--- src/rtl/prio_arbiter_rr_if.sv ---
`default_nettype none
// ============================================================================
// prio_arbiter_rr_if : request/grant bundle between requesters and arbiter
// Optional macro ARB_TIMEOUT_EN adds the timeout pulse. Rev 1.0
// ============================================================================
interface prio_arbiter_rr_if #(
  parameter int N = 4
);
  localparam int IDX_W = $clog2(N);

  logic             mode;
  logic [N-1:0]     req;
  logic             ack;
  logic             gnt_valid;
  logic [IDX_W-1:0] gnt_idx;
  logic [N-1:0]     gnt_onehot;
`ifdef ARB_TIMEOUT_EN
  logic             timeout;

  modport master (output mode, req, ack, input gnt_valid, gnt_idx, gnt_onehot, timeout);
  modport slave  (input mode, req, ack, output gnt_valid, gnt_idx, gnt_onehot, timeout);
`else
  modport master (output mode, req, ack, input gnt_valid, gnt_idx, gnt_onehot);
  modport slave  (input mode, req, ack, output gnt_valid, gnt_idx, gnt_onehot);
`endif
endinterface
`default_nettype wire

--- src/rtl/prio_arbiter_rr.sv ---
`default_nettype none
// ============================================================================
// prio_arbiter_rr : registered N-input fixed-priority / round-robin arbiter
// Optional macro ARB_TIMEOUT_EN releases unacked grants after TIMEOUT cycles. Rev 1.0
// ============================================================================
module prio_arbiter_rr #(
  parameter int N       = 4,
  parameter int TIMEOUT = 16
) (
  input  logic                 clk,
  input  logic                 rst_n,
  prio_arbiter_rr_if.slave     bus
);
  localparam int IDX_W = $clog2(N);

  if (N < 2 || TIMEOUT < 2) begin : g_bad_param
    $error("prio_arbiter_rr: N and TIMEOUT must both be >= 2");
  end

  typedef enum logic [0:0] {
    S_IDLE  = 1'b0,
    S_GRANT = 1'b1
  } state_t;

  state_t           state_q, state_d;
  logic [IDX_W-1:0] idx_q, idx_d;
  logic [IDX_W-1:0] ptr_q, ptr_d;
  logic [N-1:0]     onehot_q, onehot_d;
  logic             mode_q, mode_d;

  logic [IDX_W-1:0] w_fp_idx;
  logic [IDX_W-1:0] w_rr_idx;
  logic [IDX_W-1:0] w_rr_probe;
  logic [IDX_W-1:0] w_win_idx;
  logic [IDX_W-1:0] w_next_ptr;
  logic             w_start;
  logic             w_expire;

  // Ascending scan so the highest set index is the last one written.
  always_comb begin
    w_fp_idx = '0;
    for (int i = 0; i < N; i++) begin
      if (bus.req[i]) w_fp_idx = IDX_W'(i);
    end
  end

  // Descending offset scan: the smallest offset from ptr_q wins.
  always_comb begin
    w_rr_idx   = '0;
    w_rr_probe = '0;
    for (int k = N - 1; k >= 0; k--) begin
      w_rr_probe = IDX_W'((int'(ptr_q) + k) % N);
      if (bus.req[w_rr_probe]) w_rr_idx = w_rr_probe;
    end
  end

  assign w_win_idx  = bus.mode ? w_rr_idx : w_fp_idx;
  assign w_next_ptr = (idx_q == IDX_W'(N - 1)) ? '0 : idx_q + IDX_W'(1);
  assign w_start    = (state_q == S_IDLE) && (|bus.req);

`ifdef ARB_TIMEOUT_EN
  localparam int CNT_W = $clog2(TIMEOUT);

  logic [CNT_W-1:0] cnt_q, cnt_d;
  logic             timeout_q, timeout_d;

  assign w_expire = (state_q == S_GRANT) && !bus.ack && (cnt_q == CNT_W'(TIMEOUT - 1));

  always_comb begin
    cnt_d     = cnt_q;
    timeout_d = 1'b0;
    if (w_start) begin
      cnt_d = '0;
    end else if (state_q == S_GRANT && !bus.ack) begin
      cnt_d     = cnt_q + CNT_W'(1);
      timeout_d = w_expire;
    end
  end

  always_ff @(posedge clk or negedge rst_n) begin
    if (!rst_n) begin
      cnt_q     <= '0;
      timeout_q <= 1'b0;
    end else begin
      cnt_q     <= cnt_d;
      timeout_q <= timeout_d;
    end
  end

  assign bus.timeout = timeout_q;
`else
  assign w_expire = 1'b0;
`endif

  // mode_q remembers the mode the grant was issued under, so a mode change
  // during GRANT only affects the next arbitration, not this pointer update.
  always_comb begin
    state_d  = state_q;
    idx_d    = idx_q;
    ptr_d    = ptr_q;
    onehot_d = onehot_q;
    mode_d   = mode_q;
    case (state_q)
      S_IDLE: begin
        if (w_start) begin
          state_d             = S_GRANT;
          mode_d              = bus.mode;
          idx_d               = w_win_idx;
          onehot_d            = '0;
          onehot_d[w_win_idx] = 1'b1;
        end
      end
      S_GRANT: begin
        if (bus.ack || w_expire) begin
          state_d  = S_IDLE;
          onehot_d = '0;
          if (mode_q) ptr_d = w_next_ptr;
        end
      end
      default: begin
        state_d  = S_IDLE;
        onehot_d = '0;
      end
    endcase
  end

  always_ff @(posedge clk or negedge rst_n) begin
    if (!rst_n) begin
      state_q  <= S_IDLE;
      idx_q    <= '0;
      ptr_q    <= '0;
      onehot_q <= '0;
      mode_q   <= 1'b0;
    end else begin
      state_q  <= state_d;
      idx_q    <= idx_d;
      ptr_q    <= ptr_d;
      onehot_q <= onehot_d;
      mode_q   <= mode_d;
    end
  end

  assign bus.gnt_valid  = (state_q == S_GRANT);
  assign bus.gnt_idx    = idx_q;
  assign bus.gnt_onehot = onehot_q;

endmodule
`default_nettype wire

--- src/flat_wrapper.sv ---
// flat-port wrapper written by rule: the top's interface ports become plain ports
module prio_arbiter_rr_flat 
#(
  parameter int N       = 4,
  parameter int TIMEOUT = 16
)
  (clk, rst_n, bus_mode, bus_req, bus_ack, bus_gnt_valid, bus_gnt_idx, bus_gnt_onehot);
  prio_arbiter_rr_if #(.N(N)) bus_i ();
  input  logic clk;
  input  logic rst_n;
  input wire logic [$bits(bus_i.mode)-1:0] bus_mode;
  input wire logic [$bits(bus_i.req)-1:0] bus_req;
  input wire logic [$bits(bus_i.ack)-1:0] bus_ack;
  output wire logic [$bits(bus_i.gnt_valid)-1:0] bus_gnt_valid;
  output wire logic [$bits(bus_i.gnt_idx)-1:0] bus_gnt_idx;
  output wire logic [$bits(bus_i.gnt_onehot)-1:0] bus_gnt_onehot;
  assign bus_i.mode = bus_mode;
  assign bus_i.req = bus_req;
  assign bus_i.ack = bus_ack;
  assign bus_gnt_valid = bus_i.gnt_valid;
  assign bus_gnt_idx = bus_i.gnt_idx;
  assign bus_gnt_onehot = bus_i.gnt_onehot;
  prio_arbiter_rr #(.N(N), .TIMEOUT(TIMEOUT)) u_core (.clk(clk), .rst_n(rst_n), .bus(bus_i));
endmodule
--- config.mk ---
export PLATFORM = ihp-sg13g2
export DESIGN_NAME = prio_arbiter_rr_flat
export DESIGN_NICKNAME = d
export VERILOG_FILES = /design/src/rtl/prio_arbiter_rr_if.sv /design/src/rtl/prio_arbiter_rr.sv /design/src/flat_wrapper.sv
export SDC_FILE = /design/constraint.sdc
export NUM_CORES = 1
export LEC_CHECK = 0
export BUFFER_PORTS_ARGS = -buffer_cell sg13g2_buf_2
export CAP_MARGIN = 0
export CORE_AREA = 35 35 98 101
export CTS_BUF_LIST = sg13g2_buf_4 sg13g2_buf_8
export DETAILED_ROUTE_END_ITERATION = 7
export DIE_AREA = 0 0 133 136
export PLACE_DENSITY = 0.43
export SYNTH_ARGS = -nofsm -noshare
export SYNTH_HDL_FRONTEND = slang
export SYNTH_SLANG_ARGS = --single-unit
--- constraint.sdc ---
create_clock -name clk -period 1.1 [get_ports clk]
set_input_delay 0.11 -clock clk [delete_from_list [all_inputs] [get_ports clk]]
set_output_delay 0.11 -clock clk [all_outputs]
set_load 0.02 [all_outputs]
### Yosys cells after proc, flatten, opt, wreduce, memory -nomap -nowiden

Index checks and enable logic that the tools add are counted.
Widths: inputs -> output; s select.

* bits of input ports: 8
* memory bits (writable): 0
* memories: 0
* latch bits: 0
* logic and storage cells: 50
* flip-flop bits (word level): 10
* memory bits (read-only): 0
* output and inout bits: 7

* multipliers: 0
* muxes and demuxes: 25
* add/subtract/negate cells: 4
* bitwise operators: 1
* divide/modulo/power cells: 0
* eq/ne operators: 3
* $lt $le $gt $ge: 6
* shift operators: 0
* reductions and logical operators: 6

Operators with widths (count)
* $mux 2: 8
* $lt 2x3->1 const B: 5
* $bmux 1 s2: 4
* $mux 1: 8
* $mux 4: 2
* $pmux 4 s2: 1
* $add 2x1->2 const B: 2
* $add 2x2->2 const B: 2
* $reduce_and 2->1: 2
* $reduce_or 4->1: 1
* $reduce_and 3->1: 1
* $demux 1 s2: 1
* $eq 2x2->1 const B: 1
* $ge 2x1->1 const B: 1
* $logic_and 1x1->1: 2
* $ne 2x1->1 const B: 1
* $ne 2x2->1 const B: 1
* $pmux 1 s2: 1
* $not 1->1: 1

### Depth between registers and ports, before layout

* word-level depth: 14
* mapped depth: 5
* mapped depth without buffers: 5

### Least setup slack after synthesis

No wires, ideal clock.

* kind: reg2reg
* start: reg u_core.ptr_q[0]
* end: reg u_core.onehot_q[0], in the netlist u_core.bus.gnt_onehot[0]
* required time: 0.972 ns
* arrival time: 0.680 ns
* clock period less this slack: 0.808 ns
* path slack: 0.292 ns
* buffers on the path: 0
* cell stages (with the launch flop): 6
* cell sequence: dfrbpq_1 -> nor2b_1 -> o21ai_1 -> a221oi_1 -> nand2_1 -> o21ai_1

* word-level cells in the longest chain between the ends: 14
* elaborated cells between the ends (all ways): 23
* classes of those cells: add/sub: 3; order compare: 2; mux: 17; reduce/logical: 1

RTL lines
* start, declared: line prio_arbiter_rr.sv:27 `logic [IDX_W-1:0] ptr_q, ptr_d;`
* start signal, assigned: line prio_arbiter_rr.sv:137 `ptr_q <= ptr_d;`
* $add 2x2->2: line prio_arbiter_rr.sv:52 `w_rr_probe = IDX_W'((int'(ptr_q) + k) % N);`
* $bmux 1 s2: line prio_arbiter_rr.sv:53 `if (bus.req[w_rr_probe]) w_rr_idx = w_rr_probe;`
* $mux 1 (implied by the code): line prio_arbiter_rr.sv:53
* $mux 2 (3 in a row): line prio_arbiter_rr.sv:53
* $mux 2 (*): line prio_arbiter_rr.sv:53
* $mux 2 (*): line prio_arbiter_rr.sv:57 `assign w_win_idx = bus.mode ? w_rr_idx : w_fp_idx;`
* $lt 2x3->1 (implied by the code) / $ge 2x1->1 (equally long branches): line prio_arbiter_rr.sv:110 `onehot_d[w_win_idx] = 1'b1;`
* $logic_and 1x1->1 (implied by the code): line prio_arbiter_rr.sv:110
* $mux 1 (implied by the code): line prio_arbiter_rr.sv:110
* $demux 1 s2 (*): line prio_arbiter_rr.sv:110
* $mux 4 (*): line prio_arbiter_rr.sv:105 `if (w_start) begin`
* $pmux 4 s2 (*): line prio_arbiter_rr.sv:103 `case (state_q)`
* end signal, assigned: line prio_arbiter_rr.sv:138 `onehot_q <= onehot_d;`
* end, declared: line prio_arbiter_rr.sv:28 `logic [N-1:0] onehot_q, onehot_d;`

Mark *: on every way between the ends. The rest lies on a longest branch, timed or not. The select of a mux whose other input is x is not followed.
A chain may end at the register's enable or synchronous reset.

### Worst setup path after layout

* start: reg u_core.ptr_q[1]
* end: reg u_core.onehot_q[0], in the netlist u_core.bus.gnt_onehot[0]

Same word-level chain as after synthesis.

==> metrics.md <==
| Metric | Value |
|---|---|
| Avg WL per Cell | `25.98 µm` |
| RSZ-0062 raised after global routing | `false` |
| Reg area | `489.9 µm²` |
| Share of the synthesized area in the top cell type | `50.09%` |
| Rel. slew slack | `90.80%` |
| Crit path kind | `flip-flop to flip-flop` |
| R2r setup slk | `0.15 ns` |
| Setup repair bufs after CTS | `0` |
| Internal power | `0.9962 mW` |
| Fin crit share | `86.38%` |
| Clock network power share | `12.8%` |
| Global Route Usage Sum | `1.671%` |
| Vias per cell | `5.663` |
| Cells after Synth | `61` |
| CP Launch Type | `flip-flop` |
| N_diodes | `0` |
| Via Count | `453` |
| Worst EP required | `1.14 ns` |
| Buffers on Ports | `14` |
| Largest area contributor in the netlist | `dfrbpq_1` |
| GP Congestion | `0.4657` |
| Hold path depth | `3` |
| Seq pwr share | `57.2%` |
| Synth cell types | `18` |
| Post-CTS Resized | `0` |
| Logic pwr share | `29.9%` |
| Initial drt markers | `11` |
| Yosys reg bits | `10` |
| Wire length of the first global-routing pass | `3189 µm` |
| Grt total ovfl | `0` |
| Yosys Warn Count | `1` |
| Switch share | `28.07%` |
| Slew Limit Fails | `0` |
| Register area share after synthesis | `50.09%` |
| Syn_nets | `69` |
| Psw | `0.3887 mW` |
| Setup crit end kind | `flip-flop` |
| Antenna Nets Post-Route | `0` |
| Peak supply drop | `0.004375 V` |
| CTS Buffer Depth | `2` |
| Crit Reg-Reg Startpoint | `u_core.ptr_q[1]` |
| Worst Hold Endpoint | `u_core.bus.gnt_valid` |
| TritonCTS clock tree | `done` |
| Largest net degree at the start of global routing | `8` |
| Filler cell count | `275` |
| DP HPWL | `1691 µm` |
| Vias in the first global route | `491` |
| Max-fanout violation count | `0` |
| Critical R2R Capture | `u_core.bus.gnt_onehot[0]` |
| Nets@finish | `90` |
| Full die area | `0.01809 mm²` |
| Metal3 WL | `798 µm` |
| Fin crit period | `0.9501 ns` |
| Hold Fails Final Rpt | `0` |
| Die Ht | `136 µm` |
| Die Wd | `133 µm` |
| Post-Syn Area | `978.0 µm²` |
| Most common cell in the netlist | `o21ai_1` |
| Io pins | `15` |
| Clock Root Buffer | `buf_4` |
| Final setup fails | `0` |
| Pwr/cell area | `1191 mW/mm²` |
| Max Clk Rate | `1052 MHz` |
| Final TNS setup | `0 ns` |
| HP Start | `bus_ack` |
| Initial core utilization | `25.72%` |
| Metal4 wire len | `13 µm` |
| Core area | `0.003803 mm²` |
| Layout cell share with drive strength beyond 1 | `23.75%` |
| Metal2 WL | `1266 µm` |
| N_taps | `0` |
| Area of the multi-input gates | `477.2 µm²` |
| Row count | `16` |
| Reg2Reg Depth | `5` |
| Clk slew on worst S/H paths | `0.04 ns` |
| Synth top cells by count | `11 x o21ai_1, 10 x dfrbpq_1, 8 x nand2b_1, 7 x nand2_1, 6 x a21oi_1` |
| Status | `finished clean` |
| Slew @ Worst Pin | `0.2306 ns` |
| DRC errors left | `0` |
| Setup WS pre-CTS | `0.1502 ns` |
| Clk_skew | `0.0007655 ns` |
| Top FF cell, synth | `dfrbpq_1` |
| Total clock sinks | `10` |
| H-tree Lvls | `1` |
| Max-Cap Viols | `0` |
| DRT Pass-1 Iters | `3` |
| Mapped Avg Cell Area | `16.03 µm²` |
| Worst min path class | `input pin to flip-flop` |
| Total CTS buffers | `3` |
| Initial antenna violation count | `0` |
| Worst Path Arrival | `0.99 ns` |
| Post-cts hold buffer count | `0` |
| Leakage | `165.8 nW` |
| Worst-Skew Late Latency | `0.17 ns` |
| Post-Route WL | `2078 µm` |
| Critical path peak fanout | `7` |
| Area contributors post-synth | `dfrbpq_1 50%, o21ai_1 10%, nand2b_1 7.4%, a21oi_1 5.6%, nand2_1 5.2%` |
| Area Overhead vs Synth | `18.92%` |
| Worst Slack Setup Final | `0.1499 ns` |
state kept, by name (all words and copies together), names as in the netlist:
register               count
u_core.ptr_q               2
u_core.bus.gnt_onehot      4
u_core.bus.gnt_valid       1
u_core.bus.gnt_idx         2
u_core.mode_q              1
cells in the final DEF (no fill, tap or decap):
| master | n |
|---|---|
| buf_2 | 14 |
| o21ai_1 | 11 |
| dfrbpq_1 | 10 |
| nand2b_1 | 8 |
| nand2_1 | 7 |
| a21oi_1 | 6 |
| nor2b_1 | 3 |
| nor2_1 | 3 |
| buf_4 | 3 |
| inv_1 | 2 |
| mux2_1 | 2 |
| buf_1 | 2 |
| nor4_2 | 1 |
| a21o_1 | 1 |
| nand3b_1 | 1 |
| and2_1 | 1 |
| or2_1 | 1 |
| nor2_2 | 1 |
| a221oi_1 | 1 |
| nand3_1 | 1 |
| xor2_1 | 1 |
metrics by stage:
stage	utilization, %	instance area [µm²]	total power, mW	std cells	hold WS [ns]
floorplan	-	978.0	1.053	61	0.2070
global placement	29.44	1119	1.238	77	0.2782
detailed placement	29.44	1119	1.228	77	0.2752
CTS	30.58	1163	1.411	80	0.1431
global route	30.58	1163	1.470	80	0.1523
finish	30.58	1163	1.385	80	0.1433
power by group through the flow:
| stage | clock network [mW] | logic [mW] | registers [mW] |
|---|---|---|---|
| 2_1_floorplan | 0 | 0.213 | 0.839 |
| 3_3_place_gp | 0 | 0.437 | 0.801 |
| 3_5_place_dp | 0 | 0.425 | 0.803 |
| 4_1_cts | 0.183 | 0.432 | 0.796 |
| 5_1_grt | 0.195 | 0.467 | 0.809 |
| 6_report | 0.178 | 0.415 | 0.793 |
final cells by class:
| class | count | area share [%] |
|---|---|---|
| Multi-Input combinational cell | 49 | 41.03 |
| Timing Repair Buffer | 16 | 12.17 |
| Sequential cell | 10 | 42.12 |
| Clock buffer | 3 | 3.744 |
| Inverter | 2 | 0.9360 |
critical path, stage by stage, from the launching register on:
cell and delay (ns):
dfrbpq_1 0.23, nor2b_1 0.08, o21ai_1 0.05, a221oi_1 0.24, nand2_1 0.12, o21ai_1 0.10
cells by family after synthesis:
group,after synthesis,share of synthesized area (%)
and+or+nand+nor,27,25.05
AOI/OAI and AO/OA,19,18.55
xor gates and xnor gates,1,1.484
muxes,2,3.711
buffers and inverters,2,1.113
DFF,10,50.09
layer usage:
metal / up-vias / track usage, % / part of all wire (%)
Metal4: 0 / 0 / 0.63
Metal1: 258 / - / -
Metal5: - / 0 / 0
Metal3: 2 / 2.560 / 38
Metal2: 193 / 4.336 / 61
worst max-delay path by stage:
stage / startpoint / to / depth (start not counted)
final: u_core.ptr_q[1] / u_core.bus.gnt_onehot[0] / 5
after detailed placement: bus_mode / u_core.bus.gnt_onehot[0] / 6
after global placement: bus_mode / u_core.bus.gnt_onehot[0] / 6
after floorplan: u_core.ptr_q[0] / u_core.bus.gnt_onehot[0] / 5
after global routing: u_core.ptr_q[1] / u_core.bus.gnt_onehot[0] / 5
after CTS: u_core.ptr_q[1] / u_core.bus.gnt_onehot[0] / 5
(Power assumes the default switching activity.)
